$ cat config.mk
export PLATFORM = asap7
export DESIGN_NAME = io_uart
export DESIGN_NICKNAME = d
export VERILOG_FILES = /design/src/rtl/io_uart_pkg.sv /design/src/rtl/sync_fifo.sv /design/src/rtl/io_uart.sv
export SDC_FILE = /design/constraint.sdc
export NUM_CORES = 1
export LEC_CHECK = 0
export ABC_AREA = 0
export BUFFER_PORTS_ARGS = -buffer_cell BUFx2_ASAP7_75t_R
export CORE_ASPECT_RATIO = 0.5
export CORE_UTILIZATION = 30
export CORNER = BC
export CTS_CLUSTER_SIZE = 8
export DETAILED_ROUTE_END_ITERATION = 10
export PLACE_DENSITY_LB_ADDON = 0.08
export SLEW_MARGIN = 30
export SYNTH_ARGS = -nofsm -noshare
export SYNTH_HDL_FRONTEND = slang
export SYNTH_SLANG_ARGS = --single-unit
$ cat constraint.sdc
# times in ps, capacitances in fF
create_clock -name clk -period 270 [get_ports clk]
set_input_delay 13.5 -clock clk [delete_from_list [all_inputs] [get_ports clk]]
set_output_delay 13.5 -clock clk [all_outputs]
set_load 2 [all_outputs]
$ cat src/rtl/io_uart_pkg.sv
// rtl/io_uart_pkg.sv - register offsets, status bit indices and FSM state type for io_uart
package io_uart_pkg;

  localparam logic [3:0] UART_STATUS  = 4'h0;
  localparam logic [3:0] UART_RX_DATA = 4'h4;
  localparam logic [3:0] UART_TX_DATA = 4'h8;
  localparam logic [3:0] UART_CONTROL = 4'hC;

  localparam int STATUS_TX_READY     = 0;
  localparam int STATUS_RX_AVAILABLE = 1;
  localparam int STATUS_RX_OVERRUN   = 2;
  localparam int STATUS_FRAME_ERROR  = 3;

  typedef enum logic [1:0] {
    ST_IDLE,
    ST_START,
    ST_DATA,
    ST_STOP
  } uart_state_t;

  function automatic logic [31:0] status_word(input logic tx_ready, input logic rx_available,
                                              input logic rx_overrun, input logic frame_error);
    logic [31:0] w;
    w = '0;
    w[STATUS_TX_READY]     = tx_ready;
    w[STATUS_RX_AVAILABLE] = rx_available;
    w[STATUS_RX_OVERRUN]   = rx_overrun;
    w[STATUS_FRAME_ERROR]  = frame_error;
    return w;
  endfunction

endpackage

$ cat src/rtl/sync_fifo.sv
// rtl/sync_fifo.sv - single-clock FIFO with wrap-bit pointers and a combinational head
module sync_fifo #(
  parameter int WIDTH = 8,
  parameter int DEPTH = 8
) (
  input  logic             clk,
  input  logic             reset_n,
  input  logic             push,
  input  logic [WIDTH-1:0] push_data,
  input  logic             pop,
  output logic             full,
  output logic             empty,
  output logic [WIDTH-1:0] head
);

  localparam int AW = $clog2(DEPTH);

  logic [WIDTH-1:0] mem [DEPTH];
  logic [AW:0]      wr_ptr, rd_ptr;
  logic             do_push, do_pop;

  assign empty   = (wr_ptr == rd_ptr);
  assign full    = (wr_ptr[AW] != rd_ptr[AW]) && (wr_ptr[AW-1:0] == rd_ptr[AW-1:0]);
  // a pop in the same cycle frees the slot, so a push into a full FIFO still lands
  assign do_pop  = pop && !empty;
  assign do_push = push && (!full || do_pop);
  assign head    = mem[rd_ptr[AW-1:0]];

  always_ff @(posedge clk or negedge reset_n) begin
    if (!reset_n) begin
      wr_ptr <= '0;
      rd_ptr <= '0;
    end else begin
      if (do_push) wr_ptr <= wr_ptr + (AW+1)'(1);
      if (do_pop)  rd_ptr <= rd_ptr + (AW+1)'(1);
    end
  end

  always_ff @(posedge clk) begin
    if (do_push) mem[wr_ptr[AW-1:0]] <= push_data;
  end

endmodule

$ cat src/rtl/io_uart.sv
// rtl/io_uart.sv - memory-mapped 8N1 UART with TX shifter, RX deserializer and RX FIFO
// Optional IO_UART_LOOPBACK_EN adds a CONTROL register routing TX back into RX.
module io_uart
  import io_uart_pkg::*;
#(
  parameter logic [31:0] BASE_ADDRESS = 32'h40,
  parameter int          BAUD_DIVIDE  = 434,
  parameter int          FIFO_DEPTH   = 8
) (
  input  logic        clk,
  input  logic        reset_n,
  input  logic        io_write_en,
  input  logic        io_read_en,
  input  logic [31:0] io_address,
  input  logic [31:0] io_write_data,
  output logic [31:0] io_read_data,
  output logic        uart_tx,
  input  logic        uart_rx
);

  localparam int              CNT_W     = $clog2(BAUD_DIVIDE);
  localparam logic [CNT_W-1:0] BIT_LAST  = CNT_W'(BAUD_DIVIDE - 1);
  localparam logic [CNT_W-1:0] HALF_LAST = CNT_W'(BAUD_DIVIDE / 2 - 1);

  logic        in_block, rd_status, rd_rx_data, wr_tx_data;
  logic [31:0] rd_word, control_word;
  logic        tx_line, tx_ready, rx_pin;
  logic        unused_ok;

  assign in_block   = (io_address[31:4] == BASE_ADDRESS[31:4]);
  assign rd_status  = io_read_en  && in_block && (io_address[3:0] == UART_STATUS);
  assign rd_rx_data = io_read_en  && in_block && (io_address[3:0] == UART_RX_DATA);
  assign wr_tx_data = io_write_en && in_block && (io_address[3:0] == UART_TX_DATA);
  assign unused_ok  = ^io_write_data[31:8];

  // ---------------- TX ----------------
  uart_state_t      tx_state, tx_state_nx;
  logic [CNT_W-1:0] tx_cnt, tx_cnt_nx;
  logic [2:0]       tx_bit, tx_bit_nx;
  logic [7:0]       tx_shift, tx_shift_nx;

  always_ff @(posedge clk or negedge reset_n) begin
    if (!reset_n) begin
      tx_state <= ST_IDLE;
      tx_cnt   <= '0;
      tx_bit   <= '0;
      tx_shift <= '0;
    end else begin
      tx_state <= tx_state_nx;
      tx_cnt   <= tx_cnt_nx;
      tx_bit   <= tx_bit_nx;
      tx_shift <= tx_shift_nx;
    end
  end

  always_comb begin
    tx_state_nx = tx_state;
    tx_cnt_nx   = tx_cnt + CNT_W'(1);
    tx_bit_nx   = tx_bit;
    tx_shift_nx = tx_shift;
    tx_line     = 1'b1;
    unique case (tx_state)
      ST_IDLE: begin
        tx_cnt_nx = '0;
        if (wr_tx_data) begin
          tx_state_nx = ST_START;
          tx_shift_nx = io_write_data[7:0];
        end
      end
      ST_START: begin
        tx_line = 1'b0;
        if (tx_cnt == BIT_LAST) begin
          tx_cnt_nx   = '0;
          tx_bit_nx   = '0;
          tx_state_nx = ST_DATA;
        end
      end
      ST_DATA: begin
        tx_line = tx_shift[0];
        if (tx_cnt == BIT_LAST) begin
          tx_cnt_nx   = '0;
          tx_shift_nx = {1'b0, tx_shift[7:1]};
          tx_bit_nx   = tx_bit + 3'd1;
          if (tx_bit == 3'd7) tx_state_nx = ST_STOP;
        end
      end
      ST_STOP: begin
        if (tx_cnt == BIT_LAST) begin
          tx_cnt_nx   = '0;
          tx_state_nx = ST_IDLE;
        end
      end
      default: tx_state_nx = ST_IDLE;
    endcase
  end

  assign tx_ready = (tx_state == ST_IDLE);

`ifdef IO_UART_LOOPBACK_EN
  logic loopback;

  always_ff @(posedge clk or negedge reset_n) begin
    if (!reset_n) loopback <= 1'b0;
    else if (io_write_en && in_block && (io_address[3:0] == UART_CONTROL))
      loopback <= io_write_data[0];
  end

  assign control_word = {31'b0, loopback};
  assign uart_tx      = loopback ? 1'b1 : tx_line;
  assign rx_pin       = loopback ? tx_line : uart_rx;
`else
  assign control_word = '0;
  assign uart_tx      = tx_line;
  assign rx_pin       = uart_rx;
`endif

  // ---------------- RX ----------------
  uart_state_t      rx_state, rx_state_nx;
  logic [CNT_W-1:0] rx_cnt, rx_cnt_nx;
  logic [2:0]       rx_bit, rx_bit_nx;
  logic [7:0]       rx_shift, rx_shift_nx;
  logic             rx_sync1, rx_sync2, rx_prev;
  logic             rx_push, rx_frame_bad, rx_pop;
  logic             fifo_full, fifo_empty;
  logic [7:0]       fifo_head;
  logic             rx_overrun, frame_error;

  always_ff @(posedge clk or negedge reset_n) begin
    if (!reset_n) begin
      rx_sync1 <= 1'b1;
      rx_sync2 <= 1'b1;
      rx_prev  <= 1'b1;
      rx_state <= ST_IDLE;
      rx_cnt   <= '0;
      rx_bit   <= '0;
      rx_shift <= '0;
    end else begin
      rx_sync1 <= rx_pin;
      rx_sync2 <= rx_sync1;
      rx_prev  <= rx_sync2;
      rx_state <= rx_state_nx;
      rx_cnt   <= rx_cnt_nx;
      rx_bit   <= rx_bit_nx;
      rx_shift <= rx_shift_nx;
    end
  end

  always_comb begin
    rx_state_nx  = rx_state;
    rx_cnt_nx    = rx_cnt + CNT_W'(1);
    rx_bit_nx    = rx_bit;
    rx_shift_nx  = rx_shift;
    rx_push      = 1'b0;
    rx_frame_bad = 1'b0;
    unique case (rx_state)
      ST_IDLE: begin
        rx_cnt_nx = '0;
        if (rx_prev && !rx_sync2) rx_state_nx = ST_START;
      end
      ST_START: begin
        // half-bit wait lands every later sample mid-bit; a high line here was a glitch
        if (rx_cnt == HALF_LAST) begin
          rx_cnt_nx   = '0;
          rx_bit_nx   = '0;
          rx_state_nx = rx_sync2 ? ST_IDLE : ST_DATA;
        end
      end
      ST_DATA: begin
        if (rx_cnt == BIT_LAST) begin
          rx_cnt_nx   = '0;
          rx_shift_nx = {rx_sync2, rx_shift[7:1]};
          rx_bit_nx   = rx_bit + 3'd1;
          if (rx_bit == 3'd7) rx_state_nx = ST_STOP;
        end
      end
      ST_STOP: begin
        if (rx_cnt == BIT_LAST) begin
          rx_cnt_nx    = '0;
          rx_state_nx  = ST_IDLE;
          rx_push      = rx_sync2;
          rx_frame_bad = !rx_sync2;
        end
      end
      default: rx_state_nx = ST_IDLE;
    endcase
  end

  assign rx_pop = rd_rx_data && !fifo_empty;

  sync_fifo #(
    .WIDTH (8),
    .DEPTH (FIFO_DEPTH)
  ) u_rx_fifo (
    .clk       (clk),
    .reset_n   (reset_n),
    .push      (rx_push),
    .push_data (rx_shift),
    .pop       (rx_pop),
    .full      (fifo_full),
    .empty     (fifo_empty),
    .head      (fifo_head)
  );

  // a new event in the same cycle as a STATUS read survives the clear
  always_ff @(posedge clk or negedge reset_n) begin
    if (!reset_n) begin
      rx_overrun  <= 1'b0;
      frame_error <= 1'b0;
    end else begin
      rx_overrun  <= (rx_push && fifo_full && !rx_pop) || (rx_overrun && !rd_status);
      frame_error <= rx_frame_bad || (frame_error && !rd_status);
    end
  end

  // ---------------- read path ----------------
  always_comb begin
    rd_word = '0;
    if (in_block) begin
      case (io_address[3:0])
        UART_STATUS:  rd_word = status_word(tx_ready, !fifo_empty, rx_overrun, frame_error);
        UART_RX_DATA: rd_word = {24'b0, fifo_empty ? 8'h00 : fifo_head};
        UART_CONTROL: rd_word = control_word;
        default:      rd_word = '0;
      endcase
    end
  end

  always_ff @(posedge clk or negedge reset_n) begin
    if (!reset_n)        io_read_data <= '0;
    else if (io_read_en) io_read_data <= rd_word;
  end

endmodule

$ cat asap7_excerpts/config.mk
# From asap7/config.mk (excerpt)
# The design's config.mk overrides what is set with ?=.
export DONT_USE_CELLS          = *x1p*_ASAP7* *xp*_ASAP7*
export DONT_USE_CELLS          += SDF* ICG*
export PLACE_DENSITY ?= 0.60
export MIN_ROUTING_LAYER       ?= M2
export MIN_CLK_ROUTING_LAYER   ?= M4
export MAX_ROUTING_LAYER       ?= M7
$ cat asap7_excerpts/tech.lef
# From asap7/lef/asap7_tech_1x_201209.lef (excerpt)
LAYER M2
  TYPE ROUTING ;
  DIRECTION HORIZONTAL ;
  WIDTH 0.018 ;
  PITCH 0.045 0.036 ;
END M2
LAYER M3
  TYPE ROUTING ;
  DIRECTION VERTICAL ;
  PITCH 0.036 ;
  WIDTH 0.018 ;
END M3
LAYER M4
  TYPE ROUTING ;
  DIRECTION HORIZONTAL ;
  PITCH 0.048 ;
  WIDTH 0.024 ;
END M4
LAYER M5
  TYPE ROUTING ;
  DIRECTION VERTICAL ;
  PITCH 0.048 ;
  WIDTH 0.024 ;
END M5
LAYER M6
  TYPE ROUTING ;
  DIRECTION HORIZONTAL ;
  PITCH 0.064 ;
  WIDTH 0.032 ;
END M6
LAYER M7
  TYPE ROUTING ;
  DIRECTION VERTICAL ;
  PITCH 0.064 ;
  WIDTH 0.032 ;
  TYPE ROUTING ;
  DIRECTION VERTICAL ;
END M7
# From asap7/lef/asap7sc7p5t_28_R_1x_220121a.lef (excerpt)
SITE asap7sc7p5t
  CLASS CORE ;
  SIZE 0.054 BY 0.270 ;
END asap7sc7p5t
$ cat asap7_excerpts/setRC.tcl
# From asap7/setRC.tcl (excerpt)
# Resistance in kohm and capacitance in fF, per um of wire. Final timing uses extracted values instead.
set_layer_rc -layer M2 -resistance 4.62311E-02 -capacitance 1.84542E-01
set_layer_rc -layer M3 -resistance 3.63251E-02 -capacitance 1.53955E-01
set_layer_rc -layer M4 -resistance 2.03083E-02 -capacitance 1.89434E-01
set_layer_rc -layer M5 -resistance 1.93005E-02 -capacitance 1.71593E-01
set_layer_rc -layer M6 -resistance 1.18619E-02 -capacitance 1.76146E-01
set_layer_rc -layer M7 -resistance 1.25311E-02 -capacitance 1.47030E-01
set_wire_rc -signal -resistance 3.23151E-02 -capacitance 1.73323E-01
set_wire_rc -clock -resistance 5.13971E-02 -capacitance 1.44549E-01
$ cat asap7_excerpts/cells.lib
/* An excerpt, not the whole library; the values are those that the flow read. It holds, for a
   selection of cell families, the type with the most total area after synthesis of run 1. It also
   covers part of the worst setup path after synthesis of run 1. Delay tables are given for some
   arcs of that path, cut to the rows and columns near its slews and loads. Where several tables fit
   an arc's edges, the slowest sets its delay; tables that set no delay on this path are left out.
   The other tables are samples, cut to their first index points. Units and nominal conditions, the
   same in each file, are given once. Everything else is left out. */
/* asap7/lib/NLDM/asap7sc7p5t_AO_RVT_FF_nldm_211120.lib.gz */
library (asap7sc7p5t_AO_RVT_FF_nldm_211120) {
  delay_model : table_lookup;
  capacitive_load_unit (1,ff);
  leakage_power_unit : "1pW";
  time_unit : "1ps";
  voltage_unit : "1V";
  nom_temperature : 0;
  nom_voltage : 0.77;
  operating_conditions (PVT_0P77V_0C) {
    process : 1;
    temperature : 0;
    voltage : 0.77;
  }
  lu_table_template (delay_template_7x7_x1) {
    variable_1 : input_net_transition;
    variable_2 : total_output_net_capacitance;
  }
  cell (AO211x2_ASAP7_75t_R) {
    area : 0.23328;
    leakage_power () {
      value : 124.736;
    }
    pin (Y) {
      direction : output;
      function : "(A1 * A2) + (B) + (C)";
    }
    pin (A1) {
      direction : input;
      capacitance : 0.99904;
    }
    pin (A2) {
      direction : input;
      capacitance : 0.946684;
    }
    pin (B) {
      direction : input;
      capacitance : 0.903784;
    }
    pin (C) {
      direction : input;
      capacitance : 0.944065;
    }
  }
  cell (AOI211x1_ASAP7_75t_R) {
    area : 0.17496;
    pin (Y) {
      direction : output;
      function : "(!A1 * !B * !C) + (!A2 * !B * !C)";
      timing () {
        related_pin : "C";
        timing_sense : negative_unate;
        timing_type : combinational;
        when : "(!A1 * A2 * !B)";
        cell_rise (delay_template_7x7_x1) {
          index_1 ("5, 10, 20");
          index_2 ("1.44, 2.88, 5.76");
          values ( \
            "11.4695, 17.0138, 27.9258", \
            "12.7942, 18.3598, 29.3184", \
            "15.6823, 21.2399, 32.1531" \
          );
        }
      }
    }
    pin (A1) {
      direction : input;
      capacitance : 0.91577;
    }
    pin (A2) {
      direction : input;
      capacitance : 0.997;
    }
    pin (B) {
      direction : input;
      capacitance : 0.975073;
    }
    pin (C) {
      direction : input;
      capacitance : 1.05968;
    }
  }
}
/* asap7/lib/NLDM/asap7sc7p5t_INVBUF_RVT_FF_nldm_220122.lib.gz */
library (asap7sc7p5t_INVBUF_RVT_FF_nldm_211120) {
  lu_table_template (delay_template_7x7_x1) {
    variable_1 : input_net_transition;
    variable_2 : total_output_net_capacitance;
  }
  cell (BUFx12f_ASAP7_75t_R) {
    area : 0.26244;
    pin (Y) {
      direction : output;
      function : "A";
      timing () {
        related_pin : "A";
        timing_sense : positive_unate;
        timing_type : combinational;
        cell_fall (delay_template_7x7_x1) {
          index_1 ("5, 10");
          index_2 ("5.76, 11.52, 23.04");
          values ( \
            "12.252, 13.9989, 16.9135", \
            "13.8548, 15.603, 18.5397" \
          );
        }
      }
    }
    pin (A) {
      direction : input;
      capacitance : 2.60175;
    }
  }
  cell (BUFx6f_ASAP7_75t_R) {
    area : 0.1458;
    pin (Y) {
      direction : output;
      function : "A";
      timing () {
        related_pin : "A";
        timing_sense : positive_unate;
        timing_type : combinational;
        cell_fall (delay_template_7x7_x1) {
          index_1 ("5, 10, 20, 40");
          index_2 ("5.76, 11.52, 23.04");
          values ( \
            "13.293, 16.0337, 20.8956", \
            "14.9841, 17.745, 22.5971", \
            "18.0847, 20.795, 25.6444", \
            "22.59, 25.426, 30.38" \
          );
        }
      }
    }
    pin (A) {
      direction : input;
      capacitance : 1.33316;
    }
  }
}
/* asap7/lib/NLDM/asap7sc7p5t_OA_RVT_FF_nldm_211120.lib.gz */
library (asap7sc7p5t_OA_RVT_FF_nldm_211120) {
  lu_table_template (delay_template_7x7_x1) {
    variable_1 : input_net_transition;
    variable_2 : total_output_net_capacitance;
  }
  cell (OA21x2_ASAP7_75t_R) {
    area : 0.10206;
    leakage_power () {
      value : 118.393;
    }
    pin (Y) {
      direction : output;
      function : "(A1 * B) + (A2 * B)";
      timing () {
        related_pin : "A2";
        timing_sense : positive_unate;
        timing_type : combinational;
        cell_rise (delay_template_7x7_x1) {
          index_1 ("40, 80");
          index_2 ("1.44, 2.88");
          values ( \
            "23.0486, 25.6471", \
            "27.9889, 30.6304" \
          );
        }
      }
    }
    pin (A1) {
      direction : input;
      capacitance : 0.618357;
    }
    pin (A2) {
      direction : input;
      capacitance : 0.64849;
    }
    pin (B) {
      direction : input;
      capacitance : 0.636321;
    }
  }
}
/* asap7/lib/NLDM/asap7sc7p5t_SIMPLE_RVT_FF_nldm_211120.lib.gz */
library (asap7sc7p5t_SIMPLE_RVT_FF_nldm_250407) {
  lu_table_template (delay_template_7x7) {
    variable_1 : input_net_transition;
    variable_2 : total_output_net_capacitance;
  }
  cell (NAND2x1_ASAP7_75t_R) {
    area : 0.08748;
    cell_leakage_power : 73.0228;
    leakage_power () {
      value : 73.0228;
    }
    pin (Y) {
      direction : output;
      function : "(!A) + (!B)";
    }
    pin (A) {
      direction : input;
      capacitance : 1.07898;
    }
    pin (B) {
      direction : input;
      capacitance : 1.08055;
    }
  }
  cell (OR4x2_ASAP7_75t_R) {
    area : 0.11664;
    pin (Y) {
      direction : output;
      function : "(A) + (B) + (C) + (D)";
      timing () {
        related_pin : "D";
        timing_sense : positive_unate;
        timing_type : combinational;
        cell_fall (delay_template_7x7) {
          index_1 ("5, 10");
          index_2 ("1.44, 2.88, 5.76");
          values ( \
            "31.6042, 34.883, 40.1276", \
            "32.4115, 35.6892, 40.9294" \
          );
        }
      }
    }
    pin (A) {
      direction : input;
      capacitance : 0.656953;
    }
    pin (B) {
      direction : input;
      capacitance : 0.61397;
    }
    pin (C) {
      direction : input;
      capacitance : 0.611683;
    }
    pin (D) {
      direction : input;
      capacitance : 0.629715;
    }
  }
  cell (OR5x1_ASAP7_75t_R) {
    area : 0.11664;
    pin (Y) {
      direction : output;
      function : "(A) + (B) + (C) + (D) + (E)";
      timing () {
        related_pin : "D";
        timing_sense : positive_unate;
        timing_type : combinational;
        cell_fall (delay_template_7x7) {
          index_1 ("20, 40");
          index_2 ("0.72, 1.44");
          values ( \
            "33.6021, 36.7786", \
            "36.3921, 39.5975" \
          );
        }
      }
    }
    pin (A) {
      direction : input;
      capacitance : 0.56734;
    }
    pin (B) {
      direction : input;
      capacitance : 0.522478;
    }
    pin (C) {
      direction : input;
      capacitance : 0.520474;
    }
    pin (D) {
      direction : input;
      capacitance : 0.52088;
    }
    pin (E) {
      direction : input;
      capacitance : 0.561649;
    }
  }
}
/* asap7/lib/NLDM/asap7sc7p5t_SEQ_RVT_FF_nldm_220123.lib */
library (asap7sc7p5t_SEQ_RVT_FF_nldm_220123) {
  lu_table_template (delay_template_7x7) {
    variable_1 : input_net_transition;
    variable_2 : total_output_net_capacitance;
  }
  power_lut_template (passive_power_template_7x1) {
    variable_1 : input_transition_time;
  }
  cell (DFFASRHQNx1_ASAP7_75t_R) {
    area : 0.37908;
    leakage_power () {
      value : 190.671;
    }
    pin (QN) {
      direction : output;
      function : "IQN";
      timing () {
        related_pin : "CLK";
        timing_sense : non_unate;
        timing_type : rising_edge;
        cell_fall (delay_template_7x7) {
          index_1 ("5, 10");
          index_2 ("2.88, 5.76, 11.52");
          values ( \
            "46.7566, 56.3899, 71.9257", \
            "48.2945, 57.9249, 73.4601" \
          );
        }
      }
    }
    pin (CLK) {
      direction : input;
      capacitance : 0.503152;
      internal_power () {
        when : "(!D * !RESETN * !SETN * !QN)";
        rise_power (passive_power_template_7x1) {
          index_1 ("5, 10");
          values ( \
            "0.3345, 0.32966" \
          );
        }
      }
    }
    pin (D) {
      direction : input;
      capacitance : 0.623429;
    }
    pin (RESETN) {
      direction : input;
      capacitance : 0.802909;
    }
    pin (SETN) {
      direction : input;
      capacitance : 1.16446;
    }
    ff (IQN,IQNN) {
      clear : "!SETN";
      clocked_on : "CLK";
      next_state : "!D";
      preset : "!RESETN";
    }
  }
}
# The excerpt's cells in the synthesized netlist of run 1
[synth_cells_by_type]
columns = ["cell_type", "count", "total_area_um2"]
rows = [
  ["DFFASRHQNx1", 65, 24.640],
  ["AO211x2", 49, 11.431],
  ["NAND2x1", 78, 6.823],
  ["OA21x2", 66, 6.736],
  ["AOI211x1", 14, 2.449],
  ["OR5x1", 8, 0.933],
  ["BUFx12f", 2, 0.525],
  ["BUFx6f", 2, 0.292],
  ["OR4x2", 1, 0.117],
  ["other types (28)", 511, 57.022],
  ["total", 796, 110.968],
]

# Cell delays on the worst setup path before layout of run 1
# OpenSTA, ideal clock, no wires.
[synth_path_start]
path_type = "reg-to-reg"
launch_clk_at_ps = 0.0
[synth_path_arcs]
columns = ["cell_type", "pins", "edges", "in_slew_ps", "fanout", "load_cap_fF", "cell_delay_ps", "t_out_ps"]
rows = [
  ["DFFASRHQNx1", "CLK -> QN", "rise -> fall", 0.0, 6, 4.36, 50.2, 50.2],
  ["OR3x1", "A -> Y", "fall -> fall", 33.9, 1, 0.63, 24.8, 75.0],
  ["OR4x2", "D -> Y", "fall -> fall", 8.7, 7, 5.27, 39.8, 114.9],
  ["OR5x1", "D -> Y", "fall -> fall", 22.1, 1, 1.33, 36.6, 151.5],
  ["BUFx6f", "A -> Y", "fall -> fall", 15.0, 6, 6.64, 17.0, 168.4],
  ["BUFx12f", "A -> Y", "fall -> fall", 9.2, 10, 9.19, 14.6, 183.1],
  ["AOI211x1", "C -> Y", "fall -> rise", 8.2, 8, 5.19, 26.6, 209.7],
  ["OA21x2", "A2 -> Y", "rise -> rise", 51.3, 1, 0.62, 23.0, 232.7],
]
[synth_path_end]
arrival_ps = 232.7
required_ps = 254.8
path_slack_ps = 22.2

==> results of run 1 <==
state kept, by name, indices dropped and copies added, names as in the netlist:
| name | count |
|---|---|
| tx_state | 2 |
| rx_bit | 3 |
| rx_shift | 8 |
| u_rx_fifo.mem | 64 |
| tx_shift | 8 |
| frame_error | 1 |
| tx_cnt | 9 |
| rx_prev | 1 |
| io_read_data | 8 |
| tx_bit | 3 |
| rx_state | 2 |
| rx_sync1 | 1 |
| u_rx_fifo.wr_ptr | 4 |
| rx_sync2 | 1 |
| u_rx_fifo.rd_ptr | 4 |
| rx_overrun | 1 |
| rx_cnt | 9 |
critical path: cells and delay by family (launching register included):
| family | cells | cell delay (ps) |
|---|---|---|
| AOI/OAI and AO/OA | 2 | 73 |
| and+or+nand+nor | 3 | 119 |
| DFF | 1 | 49 |
cell usage after synthesis, types with 20 or more instances:
cell         count
AO21x1          42
INVx1          108
BUFx2           76
DFFASRHQNx1     65
AND2x2          25
NAND2x1         78
AO211x2         49
OA21x2          66
DFFHQNx1        64
OR3x1           20
AND3x1          23
OA211x2         26
cell families (layout without fill, tap and decap cells):
group | count (synthesis) | in the layout
other | 2 | 89
buffers and inverters | 190 | 263
and+or+nand+nor | 206 | 206
xor gates and xnor gates | 17 | 17
DFF | 129 | 129
AOI/OAI and AO/OA | 252 | 252
per-stage QoR:
stage                     hold WS (ps)  power [mW]  setup WS (ps)
final                            5.192       1.807          11.34
after global routing             1.607       1.858         0.7745
after CTS                        1.269       1.824         0.3528
after detailed placement         14.85      0.7705          1.902
after global placement           14.66      0.7700          2.367
after floorplan                 -12.29      0.7413          22.19
what timing repair did:
action                                  CTS  global route
setup buffers                             0             3
endpoints found under the hold margin    49             0
endpoints found under the setup margin    0            24
gates resized for setup                   0             0
hold buffers                             35             0
worst max-delay path by stage:
stage | cells after the start | to | from | slack, ps
finish | 5 | u_rx_fifo.mem[1][5]$_DFFE_PP_ | rx_cnt[8]$_DFF_PN0_ | 11
floorplan | 7 | u_rx_fifo.mem[4][0]$_DFFE_PP_ | rx_state[1]$_DFFE_PN0P_ | 22
detailed placement | 5 | u_rx_fifo.mem[4][4]$_DFFE_PP_ | rx_cnt[8]$_DFF_PN0_ | 2
CTS | 5 | u_rx_fifo.mem[4][1]$_DFFE_PP_ | rx_cnt[8]$_DFF_PN0_ | 0.4
global route | 6 | u_rx_fifo.mem[3][0]$_DFFE_PP_ | rx_cnt[8]$_DFF_PN0_ | 0.8
global placement | 5 | u_rx_fifo.mem[4][4]$_DFFE_PP_ | rx_cnt[8]$_DFF_PN0_ | 2
layer usage:
layer	vias up	GRT usage (%)	share of wire, %
M7	-	0	0
M6	0	0	0
M5	0	2.212	3.7
M4	85	1.413	4.0
M3	260	12.53	45
M2	4264	17.45	47
M1	2926	-	-
final cells by class:
class | instances | share of cell area (%)
clock inverters | 11 | 0.7134
inverters | 108 | 3.669
multi-input cells | 475 | 43.80
clock buffers | 21 | 4.722
well taps | 126 | 2.854
flip-flops and latches | 129 | 33.63
repair buffers | 123 | 7.587
tie cells | 89 | 3.023
placed cells by master (no fill, tap or decap), types with 14 or more instances in the layout:
master and n:
INVx1 108, BUFx2 89, NAND2x1 78, OA21x2 66, DFFASRHQNx1 65, TIEHIx1 65
DFFHQNx1 64, AO211x2 49, AO21x1 42, BUFx3 30, OA211x2 26, AND2x2 25
TIELOx1 24, AND3x1 23, OR3x1 20, AOI21x1 16, BUFx16f 16, OR4x1 15
NOR2x1 14, AOI22x1 14, AOI211x1 14
power by group through the flow:
stage	logic, mW	registers [mW]	clock network, mW
final	0.144	0.622	1.04
after global routing	0.152	0.623	1.08
after CTS	0.144	0.622	1.06
after detailed placement	0.134	0.637	0
after global placement	0.133	0.637	0
after floorplan	0.107	0.634	0
==> metrics.cfg, run 1 <==
[logic_synthesis]
synth-main-ff-cell=DFFASRHQNx1
ys_ff_latch=129
synth-xor-area-share_pct=2.457
yosysTopAreaCell=DFFASRHQNx1
yosysSeqAreaShare_pct=39.02
synth_area_um2=111.0
async_reset_ff_share_pct=50.39
synth_cell_types=37
synth_compound_area_share_pct=31.22
synth_top_area_share_pct=22.20
synth_fa_ha_area_share_pct=0
synth_comb_area_leader=compound AO/OA/AOI/OAI gates
synth_cells=796
synthTopCellsByArea=DFFASRHQNx1 (22%), DFFHQNx1 (17%), AO211x2 (10%), NAND2x1 (6.1%), OA21x2 (6.1%)
ys.warnings.count=1
synthSimpleGateAreaFrac_pct=17.08
syn_avg_cell_area_um2=0.1394

[timing]
slew_violations=0
fin_skew_ps=7.853
setup_violations=0
final.setup.tns_ps=0
rsz0062_at_grt=no
hold_viol=0
worst_pin_slew_ps=138.9
final.min_clock_period_ps=258.7
max_freq_mhz=3866
maxSlewHeadroom_pct=56.58
period_share_pct=95.80

[detailed_routing]
wl_m4_um=102
drtIter0Drc=178
routed-wl-m3_um=1137
ant_nets=0
vias=7535
remaining_drc_errors=0
wire_per_inst_um=2.344
viasPerCell=6.964
wl_m2_um=1202
firstDrtPassIters=4
wl_um=2536

[worst_hold_path]
hp-class=input port to flop
hold_path_end=tx_shift[5]$_DFFE_PN0P_
hold_depth=5
hold_start=io_write_data[5]

[pwr]
pwr-share-clk_pct=57.7
p_int_mw=1.328
seq_power_share_pct=34.4
p_sw_share_pct=26.51
peakVddDrop_uv=5700
p_leak_nw=77.87
power_frac_comb_pct=7.9
power_density_nw_per_um2=14040
power.switching_uw=479.2

[floorplan]
dieHeight_um=15.60
die_area_um2=455.5
ios=102
initial_utilization_pct=30.26
rows=50
core_region_area_um2=366.7
die_x_um=29.20

[finish]
nFillCells=1768
seq_area_um2=43.30
nNetsFinal=1012
design_area_um2=128.8
multi_input_area_um2=56.40
diodes=0
final_util_pct=35.11
drive_gt1_share_pct=36.30
syn2layout_area_growth_pct=16.03
finalNonFillerCells=1082

[critical_path]
slowest_stage=OR5x1
timing.rr.start=rx_cnt[8]$_DFF_PN0_
r2r_slack_ps=11
reg2reg_to=u_rx_fifo.mem[1][5]$_DFFE_PP_
end_kind=flop
cp.required_ps=317
cp.arrival_ps=305
worstRegToRegCells=5
worstPathCellList=OR3x1, OR4x2, OR5x1, AOI211x1, OA21x2
cp-start-kind=flop
slowest_delay_ps=55
worstSetupPathType=flop to flop
path_max_fanout=8

[cts]
clock-sinks=129
path_clk_slew_ps=11
cts_tree=built
insertion_delay_ps=62
clock_path_buffers=2
cts_made_buffers=17
cts_max_level=4
cts_root_buf=BUFx8

[global_routing]
grt_pass1_wl_um=3880
grt-ovfl-total=0
first_global_vias=7108
grt_max_degree=54
grt.total_usage_pct=6.865

[placed_design]
dp_hpwl_um=1818
placed_area_um2=118.9
portBuffers=53
gp_congestion=0.5415
dp_cells=1012

[job]
maxCapViolations=0

[outcome]
status=finished clean

No activity file was read; power rests on OpenSTA's default activity.
==> run 2: changes to the inputs <==
--- a/config.mk
+++ b/config.mk
@@ -12,7 +12,7 @@
 export CORNER = BC
 export CTS_CLUSTER_SIZE = 8
 export DETAILED_ROUTE_END_ITERATION = 10
-export PLACE_DENSITY_LB_ADDON = 0.08
+export PLACE_DENSITY = 0.55
 export SLEW_MARGIN = 30
 export SYNTH_ARGS = -nofsm -noshare
 export SYNTH_HDL_FRONTEND = slang
==> metrics.cfg, run 2 (same netlist as run 1, synthesis figures left out) <==
[cts]
cts_made_buffers=17
path_clk_slew_ps=11
insertion_delay_ps=60
cts-resized-gates=0
clock_path_buffers=2
clock-sinks=129
cts_max_level=4
cts_root_buf=BUFx8
cts_tree=built

[outcome]
status=finished clean

[timing]
maxSlewHeadroom_pct=58.41
setup_violations=0
final.setup.tns_ps=0
rsz0062_at_grt=no
slew_violations=0
fin_skew_ps=5.715
period_share_pct=97.46
final.min_clock_period_ps=263.1
fin_ws_ps=6.853
max_freq_mhz=3800
hold_viol=0
worst_pin_slew_ps=133.1

[worst_hold_path]
hold_path_end=tx_shift[0]$_DFFE_PN0P_
hold_depth=4
hp-class=input port to flop
hold_start=io_write_en

[pwr]
p_leak_nw=78.06
power_density_nw_per_um2=14390
peakVddDrop_uv=7830

[floorplan]
core_region_area_um2=366.7
ios=102
initial_utilization_pct=30.26
rows=50
die_x_um=29.20
dieHeight_um=15.60
die_area_um2=455.5

[finish]
finalNonFillerCells=1081
drive_gt1_share_pct=36.23
syn2layout_area_growth_pct=16.28
layout_common_cells=INVx1 (108), BUFx2 (89), NAND2x1 (78), OA21x2 (66)
nNetsFinal=1011
largest_reg_flops=64
mostFrequentLayoutCell=INVx1
nFillCells=1703
diodes=0

[critical_path]
timing.rr.start=rx_cnt[1]$_DFF_PN0_
slowest_stage=DFFASRHQNx1
end_kind=flop
path_max_fanout=20
cp-start-kind=flop
worstPathCellList=INVx1, OR4x2, OR5x1, BUFx6f, AOI211x1, OA21x2
cp.arrival_ps=310
reg2reg_to=u_rx_fifo.mem[0][0]$_DFFE_PP_
slowest_delay_ps=50
cp.required_ps=317
r2r_slack_ps=7
worstRegToRegCells=6
worstSetupPathType=flop to flop

[placed_design]
dp_hpwl_um=1646
gp_congestion=0.5513
dp_cells=1010
portBuffers=53
dp_slack_ps=0.5595

[global_routing]
first_global_vias=6980
grt.total_usage_pct=6.241
grt_pass1_wl_um=3613
grt_max_degree=54
grt-ovfl-total=0

[detailed_routing]
vias=7590
wire_per_inst_um=2.170
top_layer=M5
routed-wl-m3_um=1148
wl_um=2346
wl_m2_um=972
ant_nets=0
remaining_drc_errors=0
wl_m4_um=146
viasPerCell=7.021
drtIter0Drc=166
firstDrtPassIters=4

[job]
maxCapViolations=0

## run 2: cell types whose count changed in the layout (fill, tap and decap cells not counted), sizes merged
| cell | before | now |
|---|---|---|
| BUF | 144 | 143 |
## run 2: timing repair
item	in CTS	in global routing
setup buffers	3	1
endpoints found under the setup margin	24	1
hold buffers	35	0
gates cloned	0	0
hold endpoints to repair	52	0
pin swaps	3	1
## run 2: how the worst max path moves through the flow
stage,start,depth (start not counted),slack (ps),end
after floorplan,rx_state[1]$_DFFE_PN0P_,7,22,u_rx_fifo.mem[4][0]$_DFFE_PP_
after global placement,rx_state[1]$_DFFE_PN0P_,5,2,u_rx_fifo.mem[5][5]$_DFFE_PP_
after detailed placement,rx_cnt[8]$_DFF_PN0_,5,0.6,u_rx_fifo.mem[4][4]$_DFFE_PP_
after CTS,rx_cnt[8]$_DFF_PN0_,6,2,u_rx_fifo.mem[1][4]$_DFFE_PP_
after global routing,rx_cnt[8]$_DFF_PN0_,6,0.5,u_rx_fifo.mem[0][1]$_DFFE_PP_
final,rx_cnt[1]$_DFF_PN0_,6,7,u_rx_fifo.mem[0][0]$_DFFE_PP_
## run 2: metal layers
metal / track usage (%) / up-vias
M3: 12.30 / 334
M7: 0 / -
M2: 14.71 / 4239
M4: 1.505 / 93
M6: 0 / 0
M1: - / 2924
M5: 1.864 / 0
## run 2: layout make-up
| cell class | count | area, um2 | area share (%) |
|---|---|---|---|
| tie | 89 | 3.893 | 3.017 |
| sequential | 129 | 43.30 | 33.56 |
| clock buffer | 21 | 6.488 | 5.028 |
| inverter | 108 | 4.724 | 3.661 |
| clock inverter | 11 | 0.9331 | 0.7232 |
| timing repair buffer | 122 | 9.623 | 7.458 |
| multi-input combinational | 475 | 56.40 | 43.71 |
| tap | 126 | 3.674 | 2.847 |
## run 2: through the flow
stage | hold WS [ps] | area (um2) | utilization [%] | power, mW
global placement | 14.97 | 118.7 | 32.36 | 0.7677
finish | 3.078 | 129.0 | 35.19 | 1.856
detailed placement | 15.25 | 118.7 | 32.36 | 0.7681
global route | 1.634 | 129.0 | 35.19 | 1.903
floorplan | -12.29 | 114.8 | - | 0.7413
CTS | 0.1857 | 128.9 | 35.15 | 1.868
## run 2: worst max-delay path: cells and delay by family, from the launching register on
family	cells	cell delay, ps
AO/OA/AOI/OAI	2	66
AND/OR/NAND/NOR	2	87
buffers and inverters	2	40
flip-flops	1	50
## run 2: power breakdown
| group | switching [mW] | internal (mW) | leakage, nW |
|---|---|---|---|
| Sequential | 0.0189 | 0.603 | 16.8 |
| Clock | 0.376 | 0.715 | 7.24 |
| Combinational | 0.0836 | 0.0600 | 54.0 |
==> run 3: changes to the inputs <==
--- a/config.mk
+++ b/config.mk
@@ -7,6 +7,7 @@
 export LEC_CHECK = 0
 export ABC_AREA = 0
 export BUFFER_PORTS_ARGS = -buffer_cell BUFx2_ASAP7_75t_R
+export CAP_MARGIN = 15
 export CORE_ASPECT_RATIO = 0.5
 export CORE_UTILIZATION = 30
 export CORNER = BC
==> constraint.sdc (replaced) <==
# times in ps, capacitances in fF
create_clock -name clk -period 305 [get_ports clk]
set_input_delay 15.25 -clock clk [delete_from_list [all_inputs] [get_ports clk]]
set_output_delay 15.25 -clock clk [all_outputs]
set_load 2 [all_outputs]
==> metrics.cfg, run 3 (same netlist as run 1, synthesis figures left out) <==
[finish]
syn2layout_area_growth_pct=14.91
finalNonFillerCells=1066
design_area_um2=127.5
mostFrequentLayoutCell=INVx1
final_util_pct=34.78
layout_common_cells=INVx1 (108), BUFx2 (88), NAND2x1 (78), OA21x2 (66)
nNetsFinal=996
diodes=0
largest_reg_flops=64
drive_gt1_share_pct=35.21
nFillCells=1696

[floorplan]
die_x_um=29.20
rows=50
dieHeight_um=15.60
initial_utilization_pct=30.26
core_region_area_um2=366.7
ios=102
die_area_um2=455.5

[critical_path]
cp-start-kind=flop
slowest_stage=OR5x1
worstPathCellList=OR3x1, OR4x2, OR5x1, AOI211x1, OA21x2
crit_path_start=rx_state[1]$_DFFE_PN0P_
reg2reg_to=u_rx_fifo.mem[1][4]$_DFFE_PP_
path_max_fanout=9
worstSetupPathType=flop to flop
cp.arrival_ps=332
worstRegToRegCells=5
r2r_slack_ps=20
slowest_delay_ps=64
cp.required_ps=353
timing.rr.start=rx_state[1]$_DFFE_PN0P_
end_kind=flop

[detailed_routing]
remaining_drc_errors=0
ant_nets=0
vias=7491
viasPerCell=7.027
drtIter0Drc=160
wl_um=2281
wire_per_inst_um=2.140
firstDrtPassIters=3

[placed_design]
dp_cells=1001
portBuffers=53
dp_hpwl_um=1615
gp_congestion=0.5549
placed_area_um2=117.8

[timing]
fin_skew_ps=8.362
worst_pin_slew_ps=149.2
hold_viol=0
maxSlewHeadroom_pct=53.37
period_share_pct=93.33
rsz0062_at_grt=no
slew_violations=0
final.setup.tns_ps=0
setup_violations=0
final.min_clock_period_ps=284.7
max_freq_mhz=3513

[cts]
insertion_delay_ps=62
cts_root_buf=BUFx8
cts_made_buffers=17
clock_path_buffers=2
cts_max_level=4
path_clk_slew_ps=10
clock-sinks=129
postCtsSetupBuffers=0
cts_tree=built

[worst_hold_path]
hp-class=input port to flop
hold_path_end=tx_shift[0]$_DFFE_PN0P_
hold_depth=4
hold_start=io_write_en

[job]
maxCapViolations=0

[global_routing]
grt_max_degree=54
grt_pass1_wl_um=3610
grt.total_usage_pct=6.192
first_global_vias=7065
grt-ovfl-total=0

[pwr]
peakVddDrop_uv=7199
p_leak_nw=75.97
power_density_nw_per_um2=12720

[outcome]
status=finished clean

run 3: changes by cell type in the layout (fill, tap and decap cells not counted), moves of 2 or more:
cell / change
BUFx3: -11
BUFx6f: -2
INVx5: -2
BUFx4f: +2
run 3: final cells by class:
class / count / area [um2] / area share [%]
Timing Repair Buffer: 107 / 8.223 / 6.449
Tie cell: 89 / 3.893 / 3.053
Multi-Input combinational cell: 475 / 56.40 / 44.23
Inverter: 108 / 4.724 / 3.705
Clock inverter: 7 / 0.5395 / 0.4230
Clock buffer: 25 / 6.765 / 5.305
Sequential cell: 129 / 43.30 / 33.96
Tap cell: 126 / 3.674 / 2.881
run 3: repair_timing:
action                                 CTS  global route
endpoints found under the hold margin   52             1
hold buffers                            32             1
resized for setup                        0             0
run 3: critical path: cells and delay by family, from the launching register on:
kind / cells / cell delay, ps
and+or+nand+nor: 3 / 131
AOI/OAI and AO/OA: 2 / 78
DFF: 1 / 54
run 3: where the power goes:
group          internal [mW]  switching (mW)  total (mW)
clock                  0.640           0.313       0.952
sequential             0.534          0.0231       0.557
combinational         0.0470          0.0657       0.113
total                   1.22           0.402        1.62
run 3: how the worst max path moves through the flow:
stage | cells past startpoint | endpoint | slack [ps]
floorplan | 7 | u_rx_fifo.mem[4][0]$_DFFE_PP_ | 57
global route | 5 | u_rx_fifo.mem[1][4]$_DFFE_PP_ | 17
detailed placement | 5 | u_rx_fifo.mem[0][5]$_DFFE_PP_ | 27
CTS | 5 | u_rx_fifo.mem[0][4]$_DFFE_PP_ | 25
finish | 5 | u_rx_fifo.mem[1][4]$_DFFE_PP_ | 20
global placement | 5 | u_rx_fifo.mem[1][4]$_DFFE_PP_ | 29
run 3: per-stage QoR:
stage | power (mW) | hold slack (ps) | worst slack (ps)
after floorplan | 0.6562 | -10.54 | 57.19
after global placement | 0.6718 | 16.91 | 28.82
after detailed placement | 0.6734 | 16.71 | 26.95
after CTS | 1.630 | 0.4958 | 24.95
after global routing | 1.665 | 0.08007 | 16.51
final | 1.622 | 2.111 | 20.34
run 3: metal layers:
| metal | share of wire, % | wire length [um] | vias to the layer above | track usage (%) |
|---|---|---|---|---|
| M7 | 0 | 0 | - | 0 |
| M1 | - | - | 2894 | - |
| M3 | 48 | 1093 | 339 | 12.07 |
| M6 | 0 | 0 | 0 | 0 |
| M2 | 43 | 981 | 4169 | 14.84 |
| M5 | 2.9 | 67 | 0 | 1.587 |
| M4 | 6.0 | 138 | 89 | 1.647 |
